$ cat config.mk
export PLATFORM = asap7
export DESIGN_NAME = i2c_master_wr
export DESIGN_NICKNAME = d
export VERILOG_FILES = /design/src/rtl/i2c_master_wr.sv
export SDC_FILE = /design/constraint.sdc
export NUM_CORES = 1
export LEC_CHECK = 0
export ABC_AREA = 1
export BUFFER_PORTS_ARGS = -buffer_cell BUFx2_ASAP7_75t_R
export CORE_MARGIN = 2
export CORE_UTILIZATION = 59
export CORNER = BC
export CTS_CLUSTER_DIAMETER = 8
export CTS_CLUSTER_SIZE = 8
export DETAILED_ROUTE_END_ITERATION = 6
export HOLD_SLACK_MARGIN = 6.0
export PLACE_DENSITY = 0.92
export SKIP_LAST_GASP = 1
export SYNTH_ARGS = -nofsm -noshare
export SYNTH_HDL_FRONTEND = slang
export SYNTH_SLANG_ARGS = --single-unit
$ cat constraint.sdc
# times in ps, capacitances in fF
create_clock -name clk_master -period 380 [get_ports clk_master]
set_clock_uncertainty 15 [all_clocks]
set_input_delay 114 -clock clk_master [delete_from_list [all_inputs] [get_ports clk_master]]
set_output_delay 114 -clock clk_master [all_outputs]
set_load 5 [all_outputs]
$ cat src/rtl/i2c_master_wr.sv
// Single-clock I2C write initiator: START, address+W, register byte, data byte, STOP.
// SCL is derived from the system clock in quarter-period steps; SDA is driven open-drain.
module i2c_master_wr #(
    parameter int QDIV        = 4,
    parameter int unique_addr = 7,
    parameter int addrs_line  = 8,
    parameter int word_size   = 8
) (
    input  logic                   clk_master,
    input  logic                   reset_master,
    input  logic                   en_master,
    input  logic [unique_addr-1:0] addrs_master,
    input  logic [addrs_line-1:0]  sr_master,
    input  logic [word_size-1:0]   write_master,
    input  logic                   sda_in,
    output logic                   sda_oe,
    output logic                   scl_out,
    output logic                   busy,
    output logic                   done,
    output logic                   nack
);

    localparam int ABYTE = unique_addr + 1;
    localparam int MAXW0 = (ABYTE > addrs_line) ? ABYTE : addrs_line;
    localparam int MAXW  = (MAXW0 > word_size) ? MAXW0 : word_size;
    localparam int BCW   = (MAXW > 1) ? $clog2(MAXW) : 1;
    localparam int TW    = (QDIV > 1) ? $clog2(QDIV) : 1;

    typedef enum logic [3:0] {
        S_IDLE  = 4'd0,
        S_START = 4'd1,
        S_ADDR  = 4'd2,
        S_ACK_A = 4'd3,
        S_REG   = 4'd4,
        S_ACK_R = 4'd5,
        S_DATA  = 4'd6,
        S_ACK_D = 4'd7,
        S_STOP  = 4'd8
    } state_t;

    state_t                 state_q, state_d;
    logic [TW-1:0]          timer_q, timer_d;
    logic [1:0]             quarter_q, quarter_d;
    logic [BCW-1:0]         bit_q, bit_d;
    logic [unique_addr-1:0] addr_q, addr_d;
    logic [addrs_line-1:0]  reg_q, reg_d;
    logic [word_size-1:0]   data_q, data_d;
    logic                   ack_q, ack_d;
    logic                   scl_q, scl_d;
    logic                   sda_oe_q, sda_oe_d;
    logic                   busy_q, busy_d;
    logic                   done_q, done_d;
    logic                   nack_q, nack_d;
    logic                   tick_s;
    logic                   last_s;
    logic                   cur_bit_s;

    // Bit to place on SDA for a given shifting state and bit index (MSB first).
    function automatic logic tx_bit(input state_t st, input logic [BCW-1:0] idx,
                                    input logic [unique_addr-1:0] a,
                                    input logic [addrs_line-1:0] r,
                                    input logic [word_size-1:0] w);
        logic [MAXW-1:0] vec;
        vec = '0;
        case (st)
            S_ADDR:  vec[ABYTE-1:0]      = {a, 1'b0};
            S_REG:   vec[addrs_line-1:0] = r;
            S_DATA:  vec[word_size-1:0]  = w;
            default: vec = '0;
        endcase
        return vec[idx];
    endfunction

    // Next-state logic: quarter timing, byte sequencing and ACK evaluation.
    always_comb begin
        state_d   = state_q;
        timer_d   = timer_q;
        quarter_d = quarter_q;
        bit_d     = bit_q;
        addr_d    = addr_q;
        reg_d     = reg_q;
        data_d    = data_q;
        ack_d     = ack_q;
        nack_d    = nack_q;
        done_d    = 1'b0;
        tick_s    = (timer_q == TW'(QDIV - 1));
        last_s    = tick_s && (quarter_q == 2'd3);

        if (state_q == S_IDLE) begin
            timer_d   = '0;
            quarter_d = 2'd0;
            if (en_master) begin
                addr_d  = addrs_master;
                reg_d   = sr_master;
                data_d  = write_master;
                nack_d  = 1'b0;
                ack_d   = 1'b0;
                state_d = S_START;
            end else begin
                state_d = S_IDLE;
            end
        end else if (tick_s) begin
            timer_d   = '0;
            quarter_d = quarter_q + 2'd1;
        end else begin
            timer_d   = timer_q + TW'(1);
        end

        case (state_q)
            S_IDLE: begin
                bit_d = '0;
            end
            S_START: begin
                if (last_s) begin
                    state_d = S_ADDR;
                    bit_d   = BCW'(ABYTE - 1);
                end else begin
                    bit_d   = bit_q;
                end
            end
            S_ADDR, S_REG, S_DATA: begin
                if (last_s && (bit_q == '0)) begin
                    state_d = (state_q == S_ADDR) ? S_ACK_A :
                              (state_q == S_REG)  ? S_ACK_R : S_ACK_D;
                end else if (last_s) begin
                    bit_d   = bit_q - BCW'(1);
                end else begin
                    bit_d   = bit_q;
                end
            end
            S_ACK_A, S_ACK_R, S_ACK_D: begin
                // sda_in is captured on the edge that enters q3 (SCL already high).
                if (tick_s && (quarter_q == 2'd2)) begin
                    ack_d  = sda_in;
                    nack_d = nack_q | sda_in;
                end else begin
                    ack_d  = ack_q;
                end
                if (last_s && (ack_q || (state_q == S_ACK_D))) begin
                    state_d = S_STOP;
                end else if (last_s && (state_q == S_ACK_A)) begin
                    state_d = S_REG;
                    bit_d   = BCW'(addrs_line - 1);
                end else if (last_s) begin
                    state_d = S_DATA;
                    bit_d   = BCW'(word_size - 1);
                end else begin
                    state_d = state_q;
                end
            end
            S_STOP: begin
                if (last_s) begin
                    state_d = S_IDLE;
                    done_d  = 1'b1;
                end else begin
                    done_d  = 1'b0;
                end
            end
            default: begin
                state_d   = S_IDLE;
                timer_d   = '0;
                quarter_d = 2'd0;
            end
        endcase
    end

    // Bus levels for the upcoming cycle, derived from the next state so they register in step.
    always_comb begin
        busy_d    = (state_d != S_IDLE);
        cur_bit_s = tx_bit(state_d, bit_d, addr_d, reg_d, data_d);
        scl_d     = 1'b1;
        sda_oe_d  = 1'b0;
        case (state_d)
            S_IDLE: begin
                scl_d    = 1'b1;
                sda_oe_d = 1'b0;
            end
            S_START: begin
                scl_d    = 1'b1;
                sda_oe_d = quarter_d[1];
            end
            S_ADDR, S_REG, S_DATA: begin
                scl_d    = quarter_d[1];
                sda_oe_d = (quarter_d == 2'd0) ? sda_oe_q : ~cur_bit_s;
            end
            S_ACK_A, S_ACK_R, S_ACK_D: begin
                scl_d    = quarter_d[1];
                sda_oe_d = (quarter_d == 2'd0) ? sda_oe_q : 1'b0;
            end
            S_STOP: begin
                scl_d    = quarter_d[1];
                sda_oe_d = (quarter_d != 2'd3);
            end
            default: begin
                scl_d    = 1'b1;
                sda_oe_d = 1'b0;
            end
        endcase
    end

    // State and output registers with synchronous reset.
    always_ff @(posedge clk_master) begin
        if (reset_master) begin
            state_q   <= S_IDLE;
            timer_q   <= '0;
            quarter_q <= 2'd0;
            bit_q     <= '0;
            addr_q    <= '0;
            reg_q     <= '0;
            data_q    <= '0;
            ack_q     <= 1'b0;
            scl_q     <= 1'b1;
            sda_oe_q  <= 1'b0;
            busy_q    <= 1'b0;
            done_q    <= 1'b0;
            nack_q    <= 1'b0;
        end else begin
            state_q   <= state_d;
            timer_q   <= timer_d;
            quarter_q <= quarter_d;
            bit_q     <= bit_d;
            addr_q    <= addr_d;
            reg_q     <= reg_d;
            data_q    <= data_d;
            ack_q     <= ack_d;
            scl_q     <= scl_d;
            sda_oe_q  <= sda_oe_d;
            busy_q    <= busy_d;
            done_q    <= done_d;
            nack_q    <= nack_d;
        end
    end

    assign scl_out = scl_q;
    assign sda_oe  = sda_oe_q;
    assign busy    = busy_q;
    assign done    = done_q;
    assign nack    = nack_q;

endmodule

## Yosys cells after proc, flatten, opt, wreduce, memory -nomap -nowiden

Cells that the tools add are included.

| word-level totals | value |
|---|---|
| bits in registers | 40 |
| latch bits | 0 |
| bits in writable memories | 0 |
| bits in read-only memories | 0 |
| input port bits | 27 |
| output and inout bits | 5 |
| word-level logic and storage cells | 109 |
| memories kept | 0 |

| cells by class | value |
|---|---|
| add/sub/neg operators | 3 |
| $mul | 0 |
| div/mod/pow operators | 0 |
| magnitude comparators | 1 |
| eq/ne operators | 23 |
| shifts and indexed selects | 0 |
| multiplexer cells | 41 |
| bitwise gates (word level) | 5 |
| reduce and logical (&&, ||, !) cells | 23 |

Operators by type and width:

| cell | number |
|---|---|
| == test 4 x 3 -> 1 bit (second input constant) | 8 |
| two-way mux 8 bit | 4 |
| two-way mux 4 bit | 7 |
| case mux 8 bit (3 select lines) | 1 |
| case mux 4 bit (5 select lines) | 1 |
| two-way mux 3 bit | 6 |
| == test 4 x 2 -> 1 bit (second input constant) | 4 |
| two-way mux 7 bit | 2 |
| two-way mux 1 bit | 13 |
| case mux 3 bit (4 select lines) | 1 |
| OR reduction 3 bit | 4 |
| OR reduction 9 bit | 1 |
| == test 4 x 1 -> 1 bit (second input constant) | 2 |
| == test 4 bit (second input constant) | 2 |
| two-way mux 2 bit | 4 |
| != test 2 bit (second input constant) | 4 |
| OR reduction 7 bit | 1 |
| == test 2 bit (second input constant) | 3 |
| logical AND 1 bit | 5 |
| adder 2 x 1 -> 2 bit (second input constant) | 2 |
| logical NOT 4 bit | 1 |
| less-than comparator 3 x 4 -> 1 bit (second input constant) | 1 |
| NOT 1 bit | 4 |
| case mux 1 bit (4 select lines) | 1 |
| other kinds (12) | 14 |

## Logic depth before layout (Yosys ltp)

Gate-level depths: netlist of run 1.

| logic depth | value |
|---|---|
| depth after elaboration | 13 |
| gate-level depth with buffers | 16 |
| mapped depth without buffers | 15 |

## Worst setup path after synthesis of run 1

OpenSTA, ideal clock, no wires.

| timing path | value |
|---|---|
| path type | input to register |
| start | in en_master |
| end | reg sda_oe_q (netlist: sda_oe) |
| library setup time | 15.0 ps |
| data arrival time | 270.5 ps |
| data required time | 350.0 ps |
| setup slack | 79.4 ps |
| stages on the path | 11 |
| path buffers | 1 |
| cell sequence | NAND2x2 > INVx2 > BUFx3 > AOI21x1 > NAND3x1 > OAI22x1 > NOR2x1 > NOR2x1 > NOR3x1 > OAI21x1 > AOI21x1 |

| on the way | value |
|---|---|
| word-level cells in the longest chain between the ends | 11 |
| elaborated cells between the ends (all ways) | 31 |
| classes of those cells | 10 x eq/ne; 17 x mux; 1 x bitwise; 3 x reduce/logical |

RTL lines:

| what | RTL line | text |
|---|---|---|
| start, declared | 11 | `input logic en_master,` |
| two-way mux 1 bit | 92 | `if (en_master) begin` |
| two-way mux 4 bit | 89 | `if (state_q == S_IDLE) begin` |
| two-way mux 4 bit (on tied branches) | 152, 114, 122 |  |
| case mux 4 bit (5 select lines) | 109 | `case (state_q)` |
| == test 4 x 3 -> 1 bit or == test 4 x 2 -> 1 bit (tied branches) | 65, 173 |  |
| case mux 8 bit (3 select lines) | 65 | `case (st)` |
| binary-select mux 1 bit (select 3 bit) | 71 | `return vec[idx];` |
| two-way mux 1 bit (not written as such) | 71 |  |
| NOT 1 bit | 184 | `sda_oe_d = (quarter_d == 2'd0) ? sda_oe_q : ~cur_bit_s;` |
| two-way mux 1 bit | 184 |  |
| case mux 1 bit (4 select lines) | 173 | `case (state_d)` |
| end signal, assigned | 227 | `sda_oe_q <= sda_oe_d;` |
| end, declared | 50 | `logic sda_oe_q, sda_oe_d;` |

Several ways; a longest one is shown, not always the timed one. The select of a mux whose other input is x is not followed.
A chain may end at the register's enable or synchronous reset.

## Final worst setup path of run 1

| timing path | value |
|---|---|
| start | reg timer_q[0] |
| end | reg sda_oe_q (netlist: sda_oe) |

| on the way | value |
|---|---|
| word-level cells in the longest chain between the ends | 13 |
| elaborated cells between the ends (all ways) | 42 |
| classes of those cells | 12 x eq/ne; 21 x mux; 1 x bitwise; 8 x reduce/logical |

RTL lines:

| what | RTL line | text |
|---|---|---|
| start, declared | 42 | `logic [TW-1:0] timer_q, timer_d;` |
| start signal, assigned | 219 | `timer_q <= timer_d;` |
| == test 2 bit (*) | 86 | `tick_s = (timer_q == TW'(QDIV - 1));` |
| logical AND 1 bit | 87 | `last_s = tick_s && (quarter_q == 2'd3);` |
| two-way mux 4 bit or logical AND 1 bit (tied branches) | 144, 141 |  |
| two-way mux 4 bit | 141 | `end else if (last_s && (state_q == S_ACK_A)) begin` |
| two-way mux 4 bit | 139 | `if (last_s && (ack_q \|\| (state_q == S_ACK_D))) begin` |
| case mux 4 bit (5 select lines) | 109 |  |
| == test 4 x 3 -> 1 bit or == test 4 x 2 -> 1 bit (tied branches) | 65, 173 |  |
| case mux 8 bit (3 select lines) | 65 |  |
| binary-select mux 1 bit (select 3 bit) | 71 |  |
| two-way mux 1 bit (not written as such) | 71 |  |
| NOT 1 bit | 184 |  |
| two-way mux 1 bit | 184 |  |
| case mux 1 bit (4 select lines) | 173 |  |

Mark *: on every way between the ends. The rest lies on a longest branch, timed or not. The select of a mux whose other input is x is not followed.

==> metrics.md, run 1 <==
| Metric | Value |
|---|---|
| Tcrit/Tclk final | 87.0% |
| Final Util | 68.2% |
| Post-CTS Hold Buffers | 0 |
| Synth Area per Inst | 0.123 um2 |
| Resize count post-CTS | 0 |
| Post-Syn Area | 36.7 um2 |
| Gate Count Post-Synth | 297 |
| Dpl cells | 375 |
| CTS buffer count | 5 |
| Final-layout fill cell count | 307 |
| TritonRoute pass-1 iters | 4 |
| Clk sinks | 40 |
| Seq cells post-synth | 40 |
| RSZ-0062 raised after global routing | false |
| Die ar. | 141 um2 |
| Ant diodes | 0 |
| CP Max Fanout | 12 |
| DRC | 0 |
| Clock latency on the worst-skew pair | 40 ps |
| Max-slew violation count | 0 |
| Worst-margin pin slew | 102 ps |
| Worst setup EP type | register |
| Worst path most repeated cell | NOR2x1 |
| Crit-path slowest cell | NAND3x1 |
| CTS Root Cell | BUFx2 |
| Core area | 59.2 um2 |
| Die Ht | 11.9 um |
| Via density | 6.37 |
| Worst hold-check path type | register to register |
| Area growth, synth to finish | 10.0% |
| GRT Total Usage | 5.59% |
| Pwr dens | 7620 mW/mm2 |
| Placed instance area | 39.7 um2 |
| CP required | 397 ps |
| Max_slew headroom | 68.2% |
| TNS Setup | 0 ps |
| Initial DRC count | 41 |
| H-tree depth | 2 |
| Final Non-Filler Cells | 383 |
| Drt total wl | 625 um |
| Period minus WS final | 330 ps |
| Max incr delay on CP | 53 ps |
| Post-DR wirelength/cell | 1.63 um |
| Clock transition at the registers of the reported paths | 29 ps |
| Setup Crit Path Kind | register to register |
| Synth async-reset ratio | 0% |
| CP Buf/Inv Count | 1 |
| Fmax | 3030 MHz |
| Largest net degree at the start of global routing | 27 |
| Count of final setup violators | 0 |
| Status | complete, no violations |
| Synth Net Count | 324 |
| Setup bufs post-CTS | 0 |
| DR vias | 2439 |
| Deepest clock path buffer count | 2 |
| Seq/Total Area, Yosys | 31.8% |
| CTS tree | done |
| Overflow after GRT | 0 |
| Layout cell share with drive strength beyond 1 | 22.6% |
| # rows | 28 |
| Startpoint types | register |
| Final hold violations | 0 |
| LEAKAGE | 23.8 nW |
| Vias in the first global route | 2366 |
| Post-route ant nets | 0 |
| IO Port Bufs | 31 |
| Post-layout net count | 353 |
| Synth Flop Type | DFFHQNx1 |
| Max VDD drop | 2990 uV |
| Max_cap viols | 0 |
| Cell family with most CP delay | simple AND/OR/NAND/NOR gates |
| Design Area, Final | 40.3 um2 |
| First-pass GRT wire length | 1040 um |
| Arrival time at the worst endpoint | 348 ps |
| CP Cell Sequence | NOR2x1 -> NAND3x1 -> NOR2x1 -> AOI211x1 -> NOR3x1 -> INVx1 -> OAI21x1 -> NOR2x1 -> NOR2x1 -> NOR3x1 -> OAI21x1 -> AOI21x1 |
| Io pins | 32 |
| Synth cell types | 24 |
| Tot Pwr | 0.307 mW |
| HPWL after DPL | 510 um |
| Die width | 11.9 um |
| Gpl congestion | 0.553 |
| Synth warnings | 1 |
| Initial core utilization | 61.9% |
path summary, 6_finish.rpt:
check	slack, ps	start	to	cells past startpoint
setup / recovery	50	timer_q[0]$_SDFF_PP0_	sda_oe$_SDFFE_PP0P_	12
hold / removal	30	nack$_SDFF_PP0_	nack$_SDFF_PP0_	1
setup reg to reg	50	timer_q[0]$_SDFF_PP0_	sda_oe$_SDFFE_PP0P_	12
hold reg to reg	30	nack$_SDFF_PP0_	nack$_SDFF_PP0_	1
state kept, by name (all words and copies together), names as in the netlist:
name / flops
data_q: 8
reg_q: 8
addr_q: 7
state_q: 4
bit_q: 3
quarter_q: 2
timer_q: 2
ack_q: 1
busy: 1
done: 1
nack: 1
scl_out: 1
sda_oe: 1
cell usage in the layout (no fill, tap or decap):
cell type / count
INVx3: 1
NAND3x1: 14
NOR2x1: 67
AO21x1: 29
NOR2x2: 4
AOI21x1: 9
OAI22x1: 2
AND4x1: 1
XOR2x2: 4
NOR3x1: 5
INVx1: 25
INVx5: 1
AOI211x1: 3
NAND2x2: 4
DFFHQNx1: 40
OAI21x1: 23
AOI221x1: 1
BUFx3: 1
INVx2: 4
AND2x2: 17
OR2x2: 1
AND3x1: 8
AO221x1: 1
NAND2x1: 25
BUFx2: 36
BUFx4f: 1
layer usage:
metal	track usage (%)	up-vias	wire, um
M1	-	1015	-
M2	12.3	1294	247
M3	11.1	110	293
M4	2.15	20	58
M5	1.56	0	26
M6	0	0	0
M7	0	-	0
kinds of logic (layout without fill, tap and decap cells):
family / after synthesis / count (layout) / synth area share (%)
simple gates: 146 / 146 / 39.9
compound gates: 68 / 68 / 20.3
flops: 40 / 40 / 31.8
buf+inv: 39 / 69 / 6.24
xor+xnor: 4 / 4 / 1.75
cell usage after synthesis, types with 2 or more instances:
cell | n | area [um2]
AO21x1 | 29 | 2.54
DFFHQNx1 | 40 | 11.7
NOR2x2 | 4 | 0.583
XOR2x2 | 4 | 0.642
INVx2 | 4 | 0.233
AOI211x1 | 3 | 0.525
AND3x1 | 8 | 0.700
AND2x2 | 17 | 1.49
OAI22x1 | 2 | 0.292
OAI21x1 | 23 | 2.68
NOR2x1 | 67 | 5.86
INVx1 | 25 | 1.09
NAND2x1 | 25 | 2.19
AOI21x1 | 9 | 1.05
NAND2x2 | 4 | 0.583
NOR3x1 | 5 | 0.802
BUFx2 | 6 | 0.437
NAND3x1 | 14 | 2.25
BUFx6f | 3 | 0.437
per-stage QoR:
| step | worst slack (ps) | hold WS (ps) |
|---|---|---|
| floorplan | 79.4 | 25.5 |
| global placement | 57.8 | 29.1 |
| detailed placement | 51.3 | 28.1 |
| CTS | 50.0 | 30.2 |
| global route | 37.2 | 33.5 |
| finish | 49.6 | 30.2 |
final cells by class:
type,count,area [um2],area share (%)
timing repair buffer,32,2.35,5.82
tap,56,1.63,4.05
sequential,40,11.7,28.9
inverter,29,1.33,3.29
clock inverter,2,0.175,0.434
clock buffer,6,0.481,1.19
multi-input combinational,218,22.7,56.3
power breakdown:
| part | switching, mW | internal, mW |
|---|---|---|
| Combinational | 0.0307 | 0.0210 |
| Sequential | 0.00332 | 0.167 |
| Clock | 0.0574 | 0.0281 |
| Total | 0.0914 | 0.216 |
(Power assumes the default switching activity.)
==> run 2, diff against run 1 <==
CORE_UTILIZATION = 60   (was 59)
CTS_BUF_LIST = BUFx2_ASAP7_75t_R BUFx4_ASAP7_75t_R BUFx8_ASAP7_75t_R   (was unset)
PLACE_DENSITY = 0.93   (was 0.92)
==> run 2 against run 1 <==
  * Die area decreased by 1.1%
  * Worst setup slack got worse by 5.5 ps
  * Via count decreased by 1.4%
  * First-iteration DRC count increased by 46%
  * Fmax decreased by 1.7%
  * Sequential share of layout area about the same
  * Total power decreased by 1.8%
  * Sequential power about the same
  * Final cell count unchanged
==> metrics.md, run 2 (same netlist as run 1, synthesis figures left out) <==
| Metric | Value |
|---|---|
| Worst-margin pin slew | 105 ps |
| Area growth, synth to finish | 9.90% |
| DR vias | 2405 |
| Pwr dens | 7490 mW/mm2 |
| Arrival time at the worst endpoint | 351 ps |
| Overflow after GRT | 0 |
| H-tree depth | 2 |
| M2 wire length | 243 um |
| Ant diodes | 0 |
| TNS Setup | 0 ps |
| HPWL after DPL | 509 um |
| Max_cap viols | 0 |
| LEAKAGE | 23.8 nW |
| Routed M4 length | 49 um |
| GRT Total Usage | 5.59% |
| Hold slack | 31.1 ps |
| Status | complete, no violations |
| Die width | 11.8 um |
| RSZ-0062 raised after global routing | false |
| CTS tree | done |
| Worst setup EP type | register |
| Setup Crit Path Kind | register to register |
| Tcrit/Tclk final | 88.4% |
| # rows | 28 |
| Post-DR wirelength/cell | 1.63 um |
| Period minus WS final | 336 ps |
| First-pass GRT wire length | 1040 um |
| Largest regs | data_q x8, reg_q x8, addr_q x7 |
| Final Non-Filler Cells | 383 |
| TritonRoute pass-1 iters | 2 |
| Most common cell after layout, fill and taps aside | NOR2x1 |
| Post-CTS Hold Buffers | 0 |
| Tot Pwr | 0.302 mW |
| IO Port Bufs | 31 |
| Fmax | 2980 MHz |
| M3 WL | 295 um |
| Setup bufs post-CTS | 0 |
| Layout cell share with drive strength beyond 1 | 22.6% |
| Final hold violations | 0 |
| Initial DRC count | 60 |
| Setup ws final | 44.0 ps |
| Clock transition at the registers of the reported paths | 27 ps |
| Gpl congestion | 0.557 |
| Startpoint types | register |
| CP required | 395 ps |
| Clock latency on the worst-skew pair | 40 ps |
| Largest net degree at the start of global routing | 27 |
| Post-layout net count | 353 |
| Die Ht | 11.8 um |
| Final-layout fill cell count | 308 |
| Count of final setup violators | 0 |
| Worst hold-check path type | register to register |
| Dpl cells | 375 |
| Initial core utilization | 62.8% |
| Post-route ant nets | 0 |
| CTS buffer count | 5 |
| Max-slew violation count | 0 |
| Deepest clock path buffer count | 2 |
| Die ar. | 140 um2 |
| Io pins | 32 |
| Most frequent cells in the layout | NOR2x1, DFFHQNx1, BUFx2 |
| Drt total wl | 623 um |
| Resize count post-CTS | 0 |
| Setup slack after placement | 49.5 ps |
| Via density | 6.28 |
| DRC | 0 |
| Vias in the first global route | 2380 |
| Clk sinks | 40 |
| CTS Root Cell | BUFx2 |
| Max_slew headroom | 67.3% |
| CP Max Fanout | 12 |
| Max VDD drop | 2630 uV |
| Core area | 58.4 um2 |
## run 2: cell types whose count changed in the layout (fill, tap and decap cells not counted), sizes merged
cell and delta:
BUF +1, INV -1
## run 2: path summary, 6_finish.rpt
| check | startpoint | to | slack (ps) | cells after the start |
|---|---|---|---|---|
| setup / recovery | timer_q[0]$_SDFF_PP0_ | sda_oe$_SDFFE_PP0P_ | 44 | 12 |
| hold / removal | nack$_SDFF_PP0_ | nack$_SDFF_PP0_ | 31 | 1 |
| setup reg to reg | timer_q[0]$_SDFF_PP0_ | sda_oe$_SDFFE_PP0P_ | 44 | 12 |
| hold reg to reg | nack$_SDFF_PP0_ | nack$_SDFF_PP0_ | 31 | 1 |
## run 2: where the power goes
part	total, mW	switching (mW)	internal [mW]
combinational	0.0514	0.0304	0.0210
clock	0.0802	0.0534	0.0268
sequential	0.170	0.00342	0.167
## run 2: critical path: stages (launching register included)
cell and delay [ps]:
DFFHQNx1 53, NOR2x1 24, NAND3x1 53, NOR2x1 35, AOI211x1 18, NOR3x1 30, INVx1 27, OAI21x1 13
NOR2x1 11, NOR2x1 12, NOR3x1 11, OAI21x1 9, AOI21x1 9
## run 2: through the flow
step | util (%) | cell area, um2
2_1_floorplan | - | 36.7
3_3_place_gp | 68.0 | 39.7
3_5_place_dp | 68.0 | 39.7
4_1_cts | 69.0 | 40.3
5_1_grt | 69.0 | 40.3
6_report | 69.0 | 40.3
## run 2: final cells by class
type,instances,area [um2],share of cell area [%]
clock buffers,7,0.510,1.27
clock inverters,1,0.102,0.253
inverters,29,1.33,3.29
multi-input cells,218,22.7,56.4
well taps,56,1.63,4.05
flip-flops and latches,40,11.7,28.9
repair buffers,32,2.35,5.82
## run 2: routing by layer
layer	vias to the layer above	GRT usage [%]	part of all wire (%)
M1	1015	-	-
M2	1249	12.0	39
M3	119	11.4	47
M4	22	1.65	7.9
M5	0	2.08	5.5
M6	0	0	0
M7	-	0	0
==> run 3, diff against run 2 <==
ABC_AREA = unset   (was 1)
clock period = 360 ps   (was 380 ps; I/O delays follow)
==> run 3 against run 2 <==
  * Count of clock-buffer cells in the layout did not move
  * Sequential share of layout area rose by 3.2 points
  * Die area fell by 6.3%
  * Largest cell class unchanged
  * Global-route usage fell by 0.081 points
  * Clock power rose by 21%
  * Register-to-register slack improved by 13 ps
  * Critical path type unchanged
  * Synthesized cell count fell by 10%
  * Final cell count fell by 11%
  * Critical path depth fell by 4
  * First-iteration DRC count rose by 72%
  * Wire length fell by 4.0%
==> metrics.md, run 3 <==
| Metric | Value |
|---|---|
| Status | complete, no violations |
| CP Max Fanout | 10 |
| Leading area contributor after synthesis | DFFHQNx1 |
| Count of final setup violators | 0 |
| Commonest cells in the netlist | DFFHQNx1, NAND2x1, NOR2x1 |
| Worst hold-check path type | register to register |
| Initial DRC count | 103 |
| Gpl congestion | 0.563 |
| Seq/Total Area, Yosys | 35.1% |
| CTS buffer count | 5 |
| Final hold violations | 0 |
| Max-slew violation count | 0 |
| Gate Count Post-Synth | 267 |
| Post-CTS Hold Buffers | 0 |
| GRT Total Usage | 5.51% |
| Clock transition at the registers of the reported paths | 26 ps |
| Die Ht | 11.4 um |
| Synth async-reset ratio | 0% |
| H-tree depth | 2 |
| Post-Syn Area | 33.2 um2 |
| IO Port Bufs | 31 |
| RSZ-0062 raised after global routing | false |
| Top cell type's share of synthesized area | 35.1% |
| Tcrit/Tclk final | 84.1% |
| Vias in the first global route | 2178 |
| DR vias | 2282 |
| Largest cells by area after synthesis | DFFHQNx1, NAND2x1, NOR2x1 |
| Die width | 11.4 um |
| Synth Net Count | 294 |
| M2 wire length | 230 um |
| Worst-margin pin slew | 74.3 ps |
| First-pass GRT wire length | 988 um |
| Max_slew headroom | 76.8% |
| Io pins | 32 |
| Post-DR wirelength/cell | 1.75 um |
| Largest net degree at the start of global routing | 26 |
| Layout cell share with drive strength beyond 1 | 39.3% |
| Area growth, synth to finish | 9.35% |
| Core area | 51.6 um2 |
| HPWL after DPL | 469 um |
| LEAKAGE | 23.5 nW |
| DRC | 0 |
| Synth Area per Inst | 0.124 um2 |
| Setup Crit Path Kind | register to register |
| Largest regs | data_q x8, reg_q x8, addr_q x7 |
| M3 WL | 281 um |
| Setup bufs post-CTS | 0 |
| TNS Setup | 0 ps |
| Synth cell types | 36 |
| Initial core utilization | 64.4% |
| Die ar. | 131 um2 |
| Clock latency on the worst-skew pair | 39 ps |
| Period minus WS final | 303 ps |
| # rows | 26 |
| Most frequent cells in the layout | DFFHQNx1, BUFx2, NAND2x1 |
| Startpoint types | register |
| Overflow after GRT | 0 |
| CTS Root Cell | BUFx2 |
| Final Non-Filler Cells | 342 |
| Deepest clock path buffer count | 2 |
| Worst setup EP type | register |
| Synth warnings | 1 |
| Drt total wl | 598 um |
| CTS tree | done |
| Seq cells post-synth | 40 |
| Via density | 6.67 |
| Arrival time at the worst endpoint | 327 ps |
| Max VDD drop | 1590 uV |
| Synth Flop Type | DFFHQNx1 |
| Max_cap viols | 0 |
| TritonRoute pass-1 iters | 5 |
| Top-count cell post-synth | DFFHQNx1 |
| Clk sinks | 40 |
| Ant diodes | 0 |
| Post-route ant nets | 0 |
| Most common cell after layout, fill and taps aside | DFFHQNx1 |
| CP required | 384 ps |
| Pwr dens | 9110 mW/mm2 |
| Dpl cells | 335 |
| Fmax | 3300 MHz |
| Resize count post-CTS | 0 |
| Post-layout net count | 317 |
| Routed M4 length | 60 um |
[run 3: changes by cell type after synthesis, sizes merged, moves of 8 or more]
cell   before  now
INV        29   18
NOR2       71   26
OR3         0   15
BUF        10   18
OA211       0   14
AO21       29   10
NAND3      14    1
OA21        0   22
OAI21      23    3
[run 3: layout make-up]
| cell class | count | area [um2] |
|---|---|---|
| Sequential cell | 40 | 11.7 |
| Inverter | 18 | 0.787 |
| Multi-Input combinational cell | 191 | 19.1 |
| Fill cell | 278 | 15.2 |
| Tap cell | 52 | 1.52 |
| Timing Repair Buffer | 34 | 2.58 |
| Clock buffer | 7 | 0.714 |
[run 3: stage by stage]
step | instance area, um2 | util [%] | hold slack (ps) | total power [mW] | setup slack, ps
2_1_floorplan | 33.2 | - | 24.1 | 0.231 | 28.9
3_3_place_gp | 35.6 | 69.1 | 27.3 | 0.239 | 19.8
3_5_place_dp | 35.6 | 69.1 | 27.5 | 0.240 | 17.2
4_1_cts | 36.3 | 70.4 | 28.7 | 0.330 | 58.8
5_1_grt | 36.3 | 70.4 | 30.9 | 0.337 | 49.8
6_report | 36.3 | 70.4 | 28.8 | 0.331 | 57.3
[run 3: power by group]
part,switching [mW],internal (mW),total [mW]
clock network,0.0531,0.0438,0.0969
logic,0.0273,0.0257,0.0531
registers,0.00453,0.176,0.181
total,0.0849,0.246,0.331
[run 3: worst max-delay path, cell delays in order, from the launching register on]
cell      delay [ps]
DFFHQNx1          57
OR5x1             59
OR2x2             26
AO21x1            33
AO22x1            28
OA211x2           22
OR4x1             26
AND3x1            13
OA211x2           21
[run 3: metal layers]
layer,up-vias,track usage [%],share of wire (%)
M7,-,0,0
M6,0,0,0
M5,0,1.93,4.2
M4,19,2.06,10
M3,130,10.8,47
M2,1184,11.9,38
M1,949,-,-
[run 3: path summary, 6_finish.rpt]
kind	cells after the start	startpoint	slack, ps	to
max	8	timer_q[0]$_SDFF_PP0_	57	sda_oe$_SDFFE_PP0P_
min	1	nack$_SDFF_PP0_	29	nack$_SDFF_PP0_
max reg2reg	8	timer_q[0]$_SDFF_PP0_	57	sda_oe$_SDFFE_PP0P_
min reg2reg	1	nack$_SDFF_PP0_	29	nack$_SDFF_PP0_
[run 3: kinds of logic (layout without fill, tap and decap cells)]
group / Yosys count / after routing / synth area share [%]
adder cells (fa/ha/maj): 1 / 1 / 0.395
flip-flops: 40 / 40 / 35.1
buffers and inverters: 36 / 59 / 7.51
XOR/XNOR: 4 / 4 / 1.98
AO/OA/AOI/OAI: 59 / 59 / 20.0
AND/OR/NAND/NOR: 127 / 127 / 35.0
